**config.mk**
```make
export PLATFORM = asap7
export DESIGN_NAME = sprite_bounce_gen_flat
export DESIGN_NICKNAME = d
export VERILOG_FILES = /design/src/rtl/sprite_bounce_gen_pkg.sv /design/src/rtl/sprite_bounce_gen_if.sv /design/src/rtl/sprite_bounce_gen_motion.sv /design/src/rtl/sprite_bounce_gen.sv /design/src/flat_wrapper.sv
export SDC_FILE = /design/constraint.sdc
export NUM_CORES = 1
export LEC_CHECK = 0
export CAP_MARGIN = 20
export CORE_MARGIN = 1
export CORE_UTILIZATION = 45
export CORNER = WC
export DETAILED_ROUTE_END_ITERATION = 7
export DONT_BUFFER_PORTS = 1
export GPL_TIMING_DRIVEN = 1
export SLEW_MARGIN = 10
export SYNTH_ARGS = -nofsm -noshare
export SYNTH_HDL_FRONTEND = slang
export SYNTH_HIERARCHICAL = 1
export SYNTH_MINIMUM_KEEP_SIZE = 0
export SYNTH_SLANG_ARGS = --single-unit
```
**constraint.sdc**
```tcl
# times in ps, capacitances in fF
create_clock -name i_clk -period 1030 [get_ports i_clk]
set_input_delay 51.5 -clock i_clk [delete_from_list [all_inputs] [get_ports i_clk]]
set_output_delay 51.5 -clock i_clk [all_outputs]
set_load 0.5 [all_outputs]
```
**src/rtl/sprite_bounce_gen_pkg.sv**
```systemverilog
// Shared VGA constants, pixel types and the per-axis bounce helper for the sprite generator.
package vga_pkg;

  localparam int H_RES = 640;
  localparam int V_RES = 480;
  localparam int X_W   = 11;
  localparam int Y_W   = 10;

  typedef logic [11:0] rgb12_t;

  typedef struct packed {
    logic de;
    logic hs;
    logic vs;
  } vid_ctl_t;

  localparam rgb12_t WHITE = 12'hFFF;
  localparam rgb12_t PALETTE [4] = '{12'hF80, 12'h0F0, 12'hF0F, 12'hFF0};

  // Returns {flip, next_pos}; a hit clamps flush to the edge rather than overshooting.
  function automatic logic [12:0] bounce_step(logic [11:0] pos, logic [11:0] size,
                                               logic [11:0] limit, logic [11:0] step,
                                               logic back);
    if (!back)
      return (pos + size + step >= limit) ? {1'b1, limit - size} : {1'b0, pos + step};
    return (pos <= step) ? 13'h1000 : {1'b0, pos - step};
  endfunction

endpackage

```
**src/rtl/sprite_bounce_gen_if.sv**
```systemverilog
// Timing-generator side inputs and pixel/sync outputs of the sprite generator.
interface sprite_bounce_gen_if;
  import vga_pkg::*;

  logic           i_pix_stb;
  logic [X_W-1:0] i_x;
  logic [Y_W-1:0] i_y;
  logic           i_disp_en;
  logic           i_hs;
  logic           i_vs;
  logic [3:0]     o_red;
  logic [3:0]     o_green;
  logic [3:0]     o_blue;
  logic           o_disp_en;
  logic           o_hs;
  logic           o_vs;
  logic           o_frame_tick;

  modport master (
    output i_pix_stb, i_x, i_y, i_disp_en, i_hs, i_vs,
    input  o_red, o_green, o_blue, o_disp_en, o_hs, o_vs, o_frame_tick
  );

  modport slave (
    input  i_pix_stb, i_x, i_y, i_disp_en, i_hs, i_vs,
    output o_red, o_green, o_blue, o_disp_en, o_hs, o_vs, o_frame_tick
  );
endinterface

```
**src/rtl/sprite_bounce_gen_motion.sv**
```systemverilog
// Per-frame box motion: vsync falling-edge detect, position, bounce direction and colour index.
module sprite_motion
  import vga_pkg::*;
#(
  parameter int BOX_W = 64,
  parameter int BOX_H = 48,
  parameter int STEP  = 2
) (
  input  logic           clk,
  input  logic           rst_n,
  input  logic           vs,
  output logic [X_W-1:0] box_x,
  output logic [Y_W-1:0] box_y,
  output logic [1:0]     idx,
  output logic           frame_tick
);

  localparam logic [11:0] BW  = 12'(BOX_W);
  localparam logic [11:0] BH  = 12'(BOX_H);
  localparam logic [11:0] STP = 12'(STEP);
  localparam logic [11:0] HR  = 12'(H_RES);
  localparam logic [11:0] VR  = 12'(V_RES);
  localparam logic [X_W-1:0] X_START = X_W'((H_RES - BOX_W) / 2);
  localparam logic [Y_W-1:0] Y_START = Y_W'((V_RES - BOX_H) / 2);

  logic        vs_q, left, up, tick, flip_x, flip_y;
  logic [11:0] nx, ny;

  // Only the vsync falling edge moves the box, so a frame never shows two positions.
  assign tick = vs_q & ~vs;
  assign {flip_x, nx} = bounce_step(12'(box_x), BW, HR, STP, left);
  assign {flip_y, ny} = bounce_step(12'(box_y), BH, VR, STP, up);

  always_ff @(posedge clk or negedge rst_n) begin
    if (!rst_n) begin
      vs_q       <= 1'b1;
      frame_tick <= 1'b0;
      box_x      <= X_START;
      box_y      <= Y_START;
      left       <= 1'b0;
      up         <= 1'b0;
      idx        <= '0;
    end else begin
      vs_q       <= vs;
      frame_tick <= tick;
      if (tick) begin
        box_x <= nx[X_W-1:0];
        box_y <= ny[Y_W-1:0];
        left  <= left ^ flip_x;
        up    <= up ^ flip_y;
        // A corner hit flips both axes but advances the colour only once.
        if (flip_x | flip_y) idx <= idx + 2'd1;
      end
    end
  end

endmodule

```
**src/rtl/sprite_bounce_gen.sv**
```systemverilog
// Bouncing bordered box over a solid background; two strobe-gated stages keep RGB and syncs aligned.
module sprite_bounce_gen
  import vga_pkg::*;
#(
  parameter int     BOX_W  = 64,
  parameter int     BOX_H  = 48,
  parameter int     STEP   = 2,
  parameter int     BORDER = 2,
  parameter rgb12_t BG_RGB = 12'h028
) (
  input  logic                i_clk,
  input  logic                i_rst_n,
  sprite_bounce_gen_if.slave  bus
);

  localparam logic [11:0] BW    = 12'(BOX_W);
  localparam logic [11:0] BH    = 12'(BOX_H);
  localparam logic [11:0] BRD   = 12'(BORDER);
  localparam logic [11:0] BW_IN = 12'(BOX_W - BORDER);
  localparam logic [11:0] BH_IN = 12'(BOX_H - BORDER);
  localparam vid_ctl_t    CTL_RST = '{de: 1'b0, hs: 1'b1, vs: 1'b1};

  logic [X_W-1:0] box_x;
  logic [Y_W-1:0] box_y;
  logic [1:0]     idx;
  logic           frame_tick;

  sprite_motion #(.BOX_W(BOX_W), .BOX_H(BOX_H), .STEP(STEP)) u_motion (
    .clk        (i_clk),
    .rst_n      (i_rst_n),
    .vs         (bus.i_vs),
    .box_x      (box_x),
    .box_y      (box_y),
    .idx        (idx),
    .frame_tick (frame_tick)
  );

  logic [11:0] px, py, bx, by;
  logic        in_box, on_border;

  assign px = 12'(bus.i_x);
  assign py = 12'(bus.i_y);
  assign bx = 12'(box_x);
  assign by = 12'(box_y);

  assign in_box    = (px >= bx) && (px < bx + BW) && (py >= by) && (py < by + BH);
  assign on_border = in_box && ((px < bx + BRD) || (px >= bx + BW_IN) ||
                                (py < by + BRD) || (py >= by + BH_IN));

  vid_ctl_t s1_ctl, s2_ctl;
  logic     s1_in, s1_border;
  rgb12_t   s2_rgb, pix_rgb;

  // Colour index is sampled at S2 time; blanking is folded in here so S2 loads it directly.
  always_comb begin
    pix_rgb = BG_RGB;
    if (!s1_ctl.de)     pix_rgb = '0;
    else if (s1_border) pix_rgb = WHITE;
    else if (s1_in)     pix_rgb = PALETTE[idx];
  end

  always_ff @(posedge i_clk or negedge i_rst_n) begin
    if (!i_rst_n) begin
      s1_ctl    <= CTL_RST;
      s1_in     <= 1'b0;
      s1_border <= 1'b0;
      s2_ctl    <= CTL_RST;
      s2_rgb    <= '0;
    end else if (bus.i_pix_stb) begin
      s1_ctl    <= '{de: bus.i_disp_en, hs: bus.i_hs, vs: bus.i_vs};
      s1_in     <= in_box;
      s1_border <= on_border;
      s2_ctl    <= s1_ctl;
      s2_rgb    <= pix_rgb;
    end
  end

  assign bus.o_red        = s2_rgb[11:8];
  assign bus.o_green      = s2_rgb[7:4];
  assign bus.o_blue       = s2_rgb[3:0];
  assign bus.o_disp_en    = s2_ctl.de;
  assign bus.o_hs         = s2_ctl.hs;
  assign bus.o_vs         = s2_ctl.vs;
  assign bus.o_frame_tick = frame_tick;

endmodule
```
**src/flat_wrapper.sv**
```systemverilog
// flat-port wrapper written by rule: the top's interface ports become plain ports
module sprite_bounce_gen_flat import vga_pkg::*;
#(
  parameter int     BOX_W  = 64,
  parameter int     BOX_H  = 48,
  parameter int     STEP   = 2,
  parameter int     BORDER = 2,
  parameter rgb12_t BG_RGB = 12'h028
)
  (i_clk, i_rst_n, bus_i_pix_stb, bus_i_x, bus_i_y, bus_i_disp_en, bus_i_hs, bus_i_vs, bus_o_red, bus_o_green, bus_o_blue, bus_o_disp_en, bus_o_hs, bus_o_vs, bus_o_frame_tick);
  sprite_bounce_gen_if bus_i ();
  input  logic i_clk;
  input  logic i_rst_n;
  input wire logic [$bits(bus_i.i_pix_stb)-1:0] bus_i_pix_stb;
  input wire logic [$bits(bus_i.i_x)-1:0] bus_i_x;
  input wire logic [$bits(bus_i.i_y)-1:0] bus_i_y;
  input wire logic [$bits(bus_i.i_disp_en)-1:0] bus_i_disp_en;
  input wire logic [$bits(bus_i.i_hs)-1:0] bus_i_hs;
  input wire logic [$bits(bus_i.i_vs)-1:0] bus_i_vs;
  output wire logic [$bits(bus_i.o_red)-1:0] bus_o_red;
  output wire logic [$bits(bus_i.o_green)-1:0] bus_o_green;
  output wire logic [$bits(bus_i.o_blue)-1:0] bus_o_blue;
  output wire logic [$bits(bus_i.o_disp_en)-1:0] bus_o_disp_en;
  output wire logic [$bits(bus_i.o_hs)-1:0] bus_o_hs;
  output wire logic [$bits(bus_i.o_vs)-1:0] bus_o_vs;
  output wire logic [$bits(bus_i.o_frame_tick)-1:0] bus_o_frame_tick;
  assign bus_i.i_pix_stb = bus_i_pix_stb;
  assign bus_i.i_x = bus_i_x;
  assign bus_i.i_y = bus_i_y;
  assign bus_i.i_disp_en = bus_i_disp_en;
  assign bus_i.i_hs = bus_i_hs;
  assign bus_i.i_vs = bus_i_vs;
  assign bus_o_red = bus_i.o_red;
  assign bus_o_green = bus_i.o_green;
  assign bus_o_blue = bus_i.o_blue;
  assign bus_o_disp_en = bus_i.o_disp_en;
  assign bus_o_hs = bus_i.o_hs;
  assign bus_o_vs = bus_i.o_vs;
  assign bus_o_frame_tick = bus_i.o_frame_tick;
  sprite_bounce_gen #(.BOX_W(BOX_W), .BOX_H(BOX_H), .STEP(STEP), .BORDER(BORDER), .BG_RGB(BG_RGB)) u_core (.i_clk(i_clk), .i_rst_n(i_rst_n), .bus(bus_i));
endmodule
```
# Yosys cells after proc, flatten, opt, wreduce, memory -nomap -nowiden
# Cells that the tools add are included.
[totals]
word_cells = 66
register_bits = 47
inputBits = 27
[classes]
n_reduce_logical = 8
addsub = 11
n_bitwise = 6
n_lt_le_gt_ge = 13
n_mux = 12
[op_table]
columns = ["cell", "count"]
rows = [
  ["$mux W13", 6],
  ["$mux W12", 5],
  ["$add A12 B2 Y12 const B", 2],
  ["$bmux W12 S2", 1],
  ["$lt A10 B12 Y1", 2],
  ["$lt A11 B12 Y1", 2],
  ["$add A10 B6 Y11 const B", 2],
  ["$add A11 B2 Y12 const B", 1],
  ["$add A11 B6 Y12 const B", 1],
  ["$add A11 B7 Y12 const B", 1],
  ["$ge A10 B12 Y1", 1],
  ["$ge A11 B12 Y1", 1],
  ["$ge A12 B10 Y1 const B", 1],
  ["$ge A12 B9 Y1 const B", 1],
  ["$sub A11 B2 Y12 const B", 1],
  ["$add A10 B2 Y11 const B", 1],
  ["$ge A11 B11 Y1", 1],
  ["$le A11 B2 Y1 const B", 1],
  ["$sub A10 B2 Y11 const B", 1],
  ["$ge A10 B10 Y1", 1],
  ["$le A10 B2 Y1 const B", 1],
  ["$logic_and A1 B1 Y1", 4],
  ["$ge A3 B3 Y1 const B", 1],
  ["$logic_or A1 B1 Y1", 3],
  ["other kinds (7)", 8],
]

# Longest topological paths before layout
# Gate-level depths: netlist of run 1.
[logic_depth]
word_depth = 7
ltp_mapped = 13
ltp_nobuf = 10

# Hierarchy
# The synthesis of run 1 kept the hierarchy.
[modules_own_cells]
columns = ["mod", "seq_area_each_um2", "cells_each", "instances", "area_each_um2"]
rows = [
  ["sprite_bounce_gen", 5.307, 375, 1, 43.069],
  ["sprite_motion", 9.477, 224, 1, 28.344],
]

# Worst setup path before layout of run 1
# Ideal clock, no wire load.
[synth_path]
path_kind = "register to register"
startpoint = "register u_core.u_motion.box_y[2]"
endpoint = "register u_core.s1_border"
setup_ps = 38.1
path_buffers = 2
path_slack_ps = 403.5
stages_incl_launch_ff = 13
arrival_time_ps = 588.4
required_ps = 991.9
period_less_slack_ps = 626.5
path_cell_list = "DFFASRHQNx1 -> BUFx2 -> INVx1 -> BUFx3 -> NAND2x1 -> XNOR2x2 -> OA22x2 -> OA211x2 -> OA21x2 -> OA222x2 -> OA31x2 -> OA211x2 -> AOI22x1"
[synth_between]
elab_chain_len = 5
word_cells_on_any_way = 12
cone_classes = "add/sub: 3; order compare: 4; reduce/logical: 5"
[synth_rtl]
columns = ["item", "line_no", "rtl"]
rows = [
  ["start, declared", "sprite_bounce_gen_motion.sv:13", "output logic [Y_W-1:0] box_y,"],
  ["start signal, assigned", "sprite_bounce_gen_motion.sv:48", "box_y <= ny[Y_W-1:0];"],
  ["$add A10 B2 Y11", "sprite_bounce_gen.sv:48", "(py < by + BRD) || (py >= by + BH_IN));"],
  ["$lt A10 B12 Y1", "sprite_bounce_gen.sv:48", ""],
  ["$logic_or A1 B1 Y1", "sprite_bounce_gen.sv:47", "assign on_border = in_box && ((px < bx + BRD) || (px >= bx + BW_IN) ||"],
  ["$logic_or A1 B1 Y1", "sprite_bounce_gen.sv:48", ""],
  ["$logic_and A1 B1 Y1 *", "sprite_bounce_gen.sv:47", ""],
  ["end signal, assigned", "sprite_bounce_gen.sv:72", "s1_border <= on_border;"],
  ["end, declared", "sprite_bounce_gen.sv:51", "logic s1_in, s1_border;"],
]
# Every way passes the cells marked *; elsewhere a longest branch is shown, timed or not.
# A chain may end at the register's enable or synchronous reset.

# Final worst setup path of run 1
[layout_path]
startpoint = "register u_core.u_motion.box_x[6]"
endpoint = "register u_core.s1_border"
[layout_between]
elab_chain_len = 6
word_cells_on_any_way = 14
cone_classes = "add/sub: 3; order compare: 4; reduce/logical: 7"
[layout_rtl]
columns = ["item", "line_no", "rtl"]
rows = [
  ["start, declared", "sprite_bounce_gen_motion.sv:12", "output logic [X_W-1:0] box_x,"],
  ["start signal, assigned", "sprite_bounce_gen_motion.sv:47", "box_x <= nx[X_W-1:0];"],
  ["$add A11 B7 Y12, or another cell as far along", "sprite_bounce_gen.sv:46", "assign in_box = (px >= bx) && (px < bx + BW) && (py >= by) && (py < by + BH);"],
  ["$lt A11 B12 Y1, or another cell as far along", "sprite_bounce_gen.sv:46", ""],
  ["$logic_and A1 B1 Y1 / $logic_or A1 B1 Y1 (equally long branches) (2 in series)", "sprite_bounce_gen.sv:46, sprite_bounce_gen.sv:47", ""],
  ["$logic_and A1 B1 Y1 / $logic_or A1 B1 Y1 (equally long branches)", "sprite_bounce_gen.sv:46, sprite_bounce_gen.sv:48", ""],
  ["$logic_and A1 B1 Y1 *", "sprite_bounce_gen.sv:47", ""],
]
# Marks and branches as above.

==> metrics.txt, run 1 <==
path class of the lowest-slack min-delay path=in2async; time the final worst path needs with I/O delays and setup=714 ps; routed len/inst=2.01 um; area of combinational cells with multiple inputs=48.9 um2; data required time at the worst endpoint=1086 ps; number of different library cells in the post-synthesis netlist=45; maximum level of the CTS H-tree=2; CP Max Fanout=15; total I/O pin count=43; commonest cells after routing, fill and taps aside=79 x INVx1, 46 x AO21x1, 39 x DFFASRHQNx1, 39 x TIEHIx1, 36 x OA21x2; clock tree from TritonCTS=done; vias=5370; startpoint type of the worst setup path=flip-flop; vias in the first global route=4859; detailed-route vias per instance=7.68; number of standard cells after synthesis=599; number of inserted filler cells in the final layout=844; Critical Setup Path Class=reg2reg; register area=14.8 um2; total track usage=8.00%; clock skew=5.05 ps; DRT antenna net count=0; YS warnings=34; layout overhead on the synthesized area=2.59%; power density over the cells=2240 nW/um2; register-to-register setup slack=316 ps; run status=complete, no violations; worst hold slack=3.90 ps; total negative slack=0 ps; DIE AREA=213 um2; transition time at the pin with the least slew margin=194 ps; placed wire-length estimate=1050 um; DRT iter0 DRCs=157; register bit count reported by yosys=39; # rows=46; clock sinks=39; nets=633; number of pins with negative max-slew slack in the final report=0; maximum clock rate=1400 MHz; number of max-capacitance violations reported=0; number of optimization iterations in the first detailed-route pass=4; area inside the core boundary=156 um2; Worst IR Drop VDD=0.687 mV; starting density of the core=45.9%; post-synthesis area per instance=0.119 um2; first-pass GRT wire length=2300 um; dominant synthesized flop cell=DFFASRHQNx1; chip height=14.6 um; share of cells above drive strength 1=32.9%; setup repair after global routing missed its margin=false; number of buffers inserted by hold repair at cts=11; weighted congestion at the end of routability-driven global placement=0.541; Cell Count Post-Placement=680; drc violations=0; number of buffers on the longest clock path=2; Overflow after GRT=0; PortBufs=0; chip width=14.6 um; clock latency of the later-clocked register in the worst-skew pair=82 ps; sequential share of the synthesized area=20.7%; maximum number of pins on one net before global-route repair=29; asr flop ratio synth=100%; number of endpoints failing setup at the final stage=0; final cycle utilization of the critical path=69.3%; antenna diode count=0; Num CTS Buffers=5; Cell Area, Synth=71.4 um2; non-filler cells, final=699; final number of hold-violating endpoints=0; data arrival time of the critical path=770 ps; Routed Wire Length=1410 um; static power due to leakage=783 nW; type of element capturing the critical path=flip-flop; clock input transition at the sequential cells of the worst setup and hold paths=37 ps; post-CTS setup-driven buffer insertion count=0; most common library cell in the layout ignoring fill and taps=INVx1; slew margin rel.=39.5%; root buffer cell=BUFx4
==> cells by family (layout without fill, tap and decap cells) <==
group / Yosys count / count (layout) / synth area share (%)
xor gates and xnor gates: 40 / 40 / 9.02
other: 3 / 41 / 0.184
adders and majority gates: 15 / 15 / 2.76
and+or+nand+nor: 183 / 183 / 24.1
DFF: 39 / 39 / 20.7
AOI/OAI and AO/OA: 190 / 190 / 32.6
buffers and inverters: 129 / 99 / 10.7
==> sequential cells by signal, summed over array words and instances, names as in the netlist <==
register                    cells
u_core/bus.o_disp_en            1
u_core/bus.o_hs                 1
u_core/bus.o_vs                 1
u_core/s1_border                1
u_core/s1_ctl                   3
u_core/s1_in                    1
u_core/s2_rgb                   6
u_core/u_motion/box_x          10
u_core/u_motion/box_y           9
u_core/u_motion/frame_tick      1
u_core/u_motion/idx             2
u_core/u_motion/left            1
u_core/u_motion/up              1
u_core/u_motion/vs_q            1
==> report_power, final <==
| group | internal, mW | switching (mW) |
|---|---|---|
| clock | 0.00826 | 0.0122 |
| combinational | 0.0522 | 0.0461 |
| sequential | 0.0343 | 0.0104 |
==> per-stage QoR <==
| stage | total power [mW] | area (um2) | utilization (%) | setup slack, ps |
|---|---|---|---|---|
| finish | 0.164 | 73.3 | 47.1 | 316 |
| detailed placement | 0.142 | 71.7 | 46.1 | 320 |
| global placement | 0.141 | 71.7 | 46.1 | 331 |
| CTS | 0.165 | 73.3 | 47.1 | 319 |
| floorplan | 0.142 | 73.1 | - | 403 |
| global route | 0.171 | 73.3 | 47.1 | 296 |
==> synthesized netlist by cell type, types with 7 or more instances <==
cell         number  area (um2)
AO22x1            7       0.919
OA22x2           10        1.46
OA211x2          18        2.10
BUFx2            36        2.62
XNOR2x2          29        4.65
AO32x1            8       0.933
AO21x1           46        4.02
OA21x2           36        3.67
AOI22x1           7        1.02
OR4x1            13        1.33
AND3x1           31        2.71
AO221x1          15        2.19
AND2x2           28        2.45
OR2x2            14        1.22
OR3x1            19        1.66
BUFx3             8       0.700
AND4x1           10        1.02
XOR2x2            9        1.44
MAJx2            15        1.97
INVx1            79        3.46
DFFASRHQNx1      39        14.8
AOI21x1          13        1.52
NOR2x1           19        1.66
NAND2x1          32        2.80
==> critical path, stage by stage, from the launching register on <==
cell and delay, ps:
DFFASRHQNx1 148, INVx1 122, AND4x2 105, AND3x1 43
OR2x2 28, AOI221x1 32, AO32x1 53, AND5x1 37
OA31x2 40, OA211x2 55, AOI22x1 22
==> final cells by class <==
type	count	area share [%]
Multi-Input combinational cell	428	66.7
Tap cell	92	3.66
Timing Repair Buffer	12	1.29
Sequential cell	39	20.2
Clock inverter	2	0.199
Inverter	79	4.72
Clock buffer	6	0.796
Tie cell	41	2.45
==> worst paths after layout <==
path                                               start                       end  cells after the start
worst min-delay path                             i_rst_n  u_core/u_motion/box_x[8]                      3
worst max-delay path            u_core/u_motion/box_x[6]          u_core/s1_border                     10
min in group i_clk                            bus_i_x[7]          u_core/s1_border                      3
worst min register to register          u_core/s2_rgb[3]          u_core/s2_rgb[3]                      1
worst max register to register  u_core/u_motion/box_x[6]          u_core/s1_border                     10
max in group asynchronous                        i_rst_n  u_core/u_motion/box_y[5]                      4
==> per-layer routing <==
layer	up-vias	track usage, %	wire, um
M2	2954	17.7	528
M7	-	0	0
M5	0	1.31	32
M6	0	0	0
M4	40	1.66	109
M1	2094	-	-
M3	282	17.7	736
Note: power is estimated with default switching activity, not from simulation.
==> run 2: changes to the inputs <==
==> constraint.sdc (replaced) <==
# times in ps, capacitances in fF
create_clock -name i_clk -period 703 [get_ports i_clk]
set_input_delay 35.15 -clock i_clk [delete_from_list [all_inputs] [get_ports i_clk]]
set_output_delay 35.15 -clock i_clk [all_outputs]
set_load 0.5 [all_outputs]
==> run 2 against run 1 <==
Non-clock buffer count increased by 25. Flip-flop and latch count unchanged. Routed wire length increased by 3.3%. Power increased by 53%. Die area unchanged. Critical endpoint unchanged.
==> metrics.txt, run 2 (synthesis results as in run 1) <==
maximum clock rate=1650 MHz (was 1400 MHz); core occupancy in the finished layout=48.4% (was 47.1%); switching pwr=0.103 mW (was 0.0688 mW); number of optimization iterations in the first detailed-route pass=4 (unchanged); cell with the biggest individual delay on the critical path=DFFASRHQNx1 (unchanged); worst stage delay on the critical path=99 ps (was 148 ps); # rows=46 (unchanged); number of buffers on the longest clock path=2 (unchanged); share of cells above drive strength 1=35.6% (was 32.9%); Cell Count Post-Placement=701 (was 680); vias=5497 (was 5370); number of pins with negative max-slew slack in the final report=0 (unchanged); detailed-route vias per instance=7.59 (was 7.68); transition time at the pin with the least slew margin=161 ps (was 194 ps); internal power consumption=0.147 mW (was 0.0948 mW); Cells on Worst Hold Path=2; total negative slack=0 ps (unchanged); largest registers ranked by flip-flop count=u_core/u_motion/box_x x10, u_core/u_motion/box_y x9, u_core/s2_rgb x6 (unchanged); path class of the lowest-slack min-delay path=in2reg (was in2async); flip-flop count of the largest register after layout=10 (unchanged); Overflow after GRT=0 (unchanged); register area=14.8 um2 (unchanged); run status=complete, no violations (unchanged); type of element capturing the critical path=flip-flop (unchanged); final cycle utilization of the critical path=86.3% (was 69.3%); slew margin rel.=49.6% (was 39.5%); static power due to leakage=824 nW (was 783 nW); chip height=14.6 um (unchanged); non-filler cells, final=724 (was 699); clock tree from TritonCTS=done (unchanged); clock sinks=39 (unchanged); count of cells along the worst register-to-register path=10 (unchanged); starting density of the core=45.9% (unchanged); weighted congestion at the end of routability-driven global placement=0.559 (was 0.541); PortBufs=0 (unchanged); combinational cell fraction of total power=64.5% (was 60.2%); part of the total power dissipated in the clock network=13.7% (was 12.5%); clock input transition at the sequential cells of the worst setup and hold paths=38 ps (was 37 ps); total track usage=8.33% (was 8.00%); area of combinational cells with multiple inputs=48.9 um2 (unchanged); CP Max Fanout=11 (was 15); most common library cell in the layout ignoring fill and taps=INVx1 (unchanged); share of power burned in registers=21.8% (was 27.3%); final number of hold-violating endpoints=0 (unchanged); data required time at the worst endpoint=757 ps (was 1086 ps); placed wire-length estimate=1110 um (was 1050 um); layout overhead on the synthesized area=5.47% (was 2.59%); DIE AREA=213 um2 (unchanged); area inside the core boundary=156 um2 (unchanged); antenna diode count=0 (unchanged); clock skew=5.25 ps (was 5.05 ps); power density over the cells=3330 nW/um2 (was 2240 nW/um2); Num CTS Buffers=5 (unchanged); setup repair after global routing missed its margin=false (unchanged); maximum level of the CTS H-tree=2 (unchanged); maximum number of pins on one net before global-route repair=40 (was 29); Routed Wire Length=1450 um (was 1410 um); routed len/inst=2.01 um (about the same); number of endpoints failing setup at the final stage=0 (unchanged); vias in the first global route=5055 (was 4859); number of inserted filler cells in the final layout=857 (was 844); register bank with the most flops=u_core/u_motion/box_x (unchanged); clock latency of the later-clocked register in the worst-skew pair=83 ps (was 82 ps); switching share of power=41.1% (was 41.9%); DRT antenna net count=0 (unchanged); Worst IR Drop VDD=0.838 mV (was 0.687 mV); drc violations=0 (unchanged); Critical Setup Path Class=reg2reg (unchanged); first-pass GRT wire length=2370 um (was 2300 um); worst-path cell chain=INVx1, AND4x2, AND3x1, OR2x2, AOI221x1, AO32x1, AND5x1, OA31x2, OA211x2, AOI22x1 (unchanged); data arrival time of the critical path=661 ps (was 770 ps); startpoint type of the worst setup path=flip-flop (unchanged); commonest cells after routing, fill and taps aside=79 x INVx1, 46 x AO21x1, 39 x DFFASRHQNx1, 39 x TIEHIx1, 36 x OA21x2 (unchanged); nets=658 (was 633); root buffer cell=BUFx4 (unchanged); chip width=14.6 um (unchanged); total I/O pin count=43 (unchanged); number of max-capacitance violations reported=0 (unchanged); DRT iter0 DRCs=145 (was 157); time the final worst path needs with I/O delays and setup=607 ps (was 714 ps)
==> run 2: cell types whose count changed in the layout (fill, tap and decap cells not counted), sizes merged <==
cell	delta
BUF	+25
==> run 2: final timing paths <==
path                                           from                  endpoint  slack [ps]
max in group asynchronous                   i_rst_n  u_core/u_motion/box_y[6]         614
max                        u_core/u_motion/box_x[9]          u_core/s1_border          96
min                                   bus_i_pix_stb          u_core/s2_rgb[6]          10
min in group asynchronous                   i_rst_n      u_core/bus.o_disp_en          19
min reg2reg                        u_core/s2_rgb[6]          u_core/s2_rgb[6]          83
max reg2reg                u_core/u_motion/box_x[9]          u_core/s1_border          96
==> run 2: power by group through the flow <==
stage	clock [mW]	sequential, mW	combinational (mW)
global placement	0	0.0558	0.157
CTS	0.0351	0.0548	0.162
detailed placement	0	0.0560	0.158
finish	0.0345	0.0547	0.162
floorplan	0	0.0547	0.153
global route	0.0371	0.0552	0.170
==> run 2: layout make-up <==
class,instances,share of cell area (%)
Clock buffer,6,0.949
Clock inverter,2,0.232
Inverter,79,4.59
Multi-Input combinational cell,428,64.9
Sequential cell,39,19.6
Tap cell,92,3.56
Tie cell,41,2.38
Timing Repair Buffer,37,3.77
==> run 2: repair_timing <==
| item | CTS | global route |
|---|---|---|
| setup buffers | 0 | 0 |
| endpoints found under the hold margin | 54 | 1 |
| hold buffers | 14 | 1 |
==> run 2: worst max-delay path, delay by kind of cell (launching register included) <==
family / cells / cell delay (ps)
buffers and inverters: 1 / 79
and+or+nand+nor: 4 / 198
DFF: 1 / 99
AOI/OAI and AO/OA: 5 / 201
==> run 2: per-stage QoR <==
step | worst slack, ps | hold slack, ps | cell area (um2) | power (mW)
2_1_floorplan | 76.5 | -7.69 | 73.1 | 0.208
3_3_place_gp | 107 | -0.369 | 73.2 | 0.213
3_5_place_dp | 97.5 | -0.907 | 73.2 | 0.214
4_1_cts | 96.6 | 1.64 | 75.2 | 0.252
5_1_grt | 78.9 | 9.07 | 75.3 | 0.263
6_report | 96.0 | 10.3 | 75.3 | 0.251
==> run 2: routing by layer <==
layer	wire [um]	track usage, %	vias up
M7	0	0	-
M6	0	0	0
M5	35	1.52	0
M4	90	1.63	36
M3	761	18.4	244
M2	566	18.4	3072
M1	-	-	2145
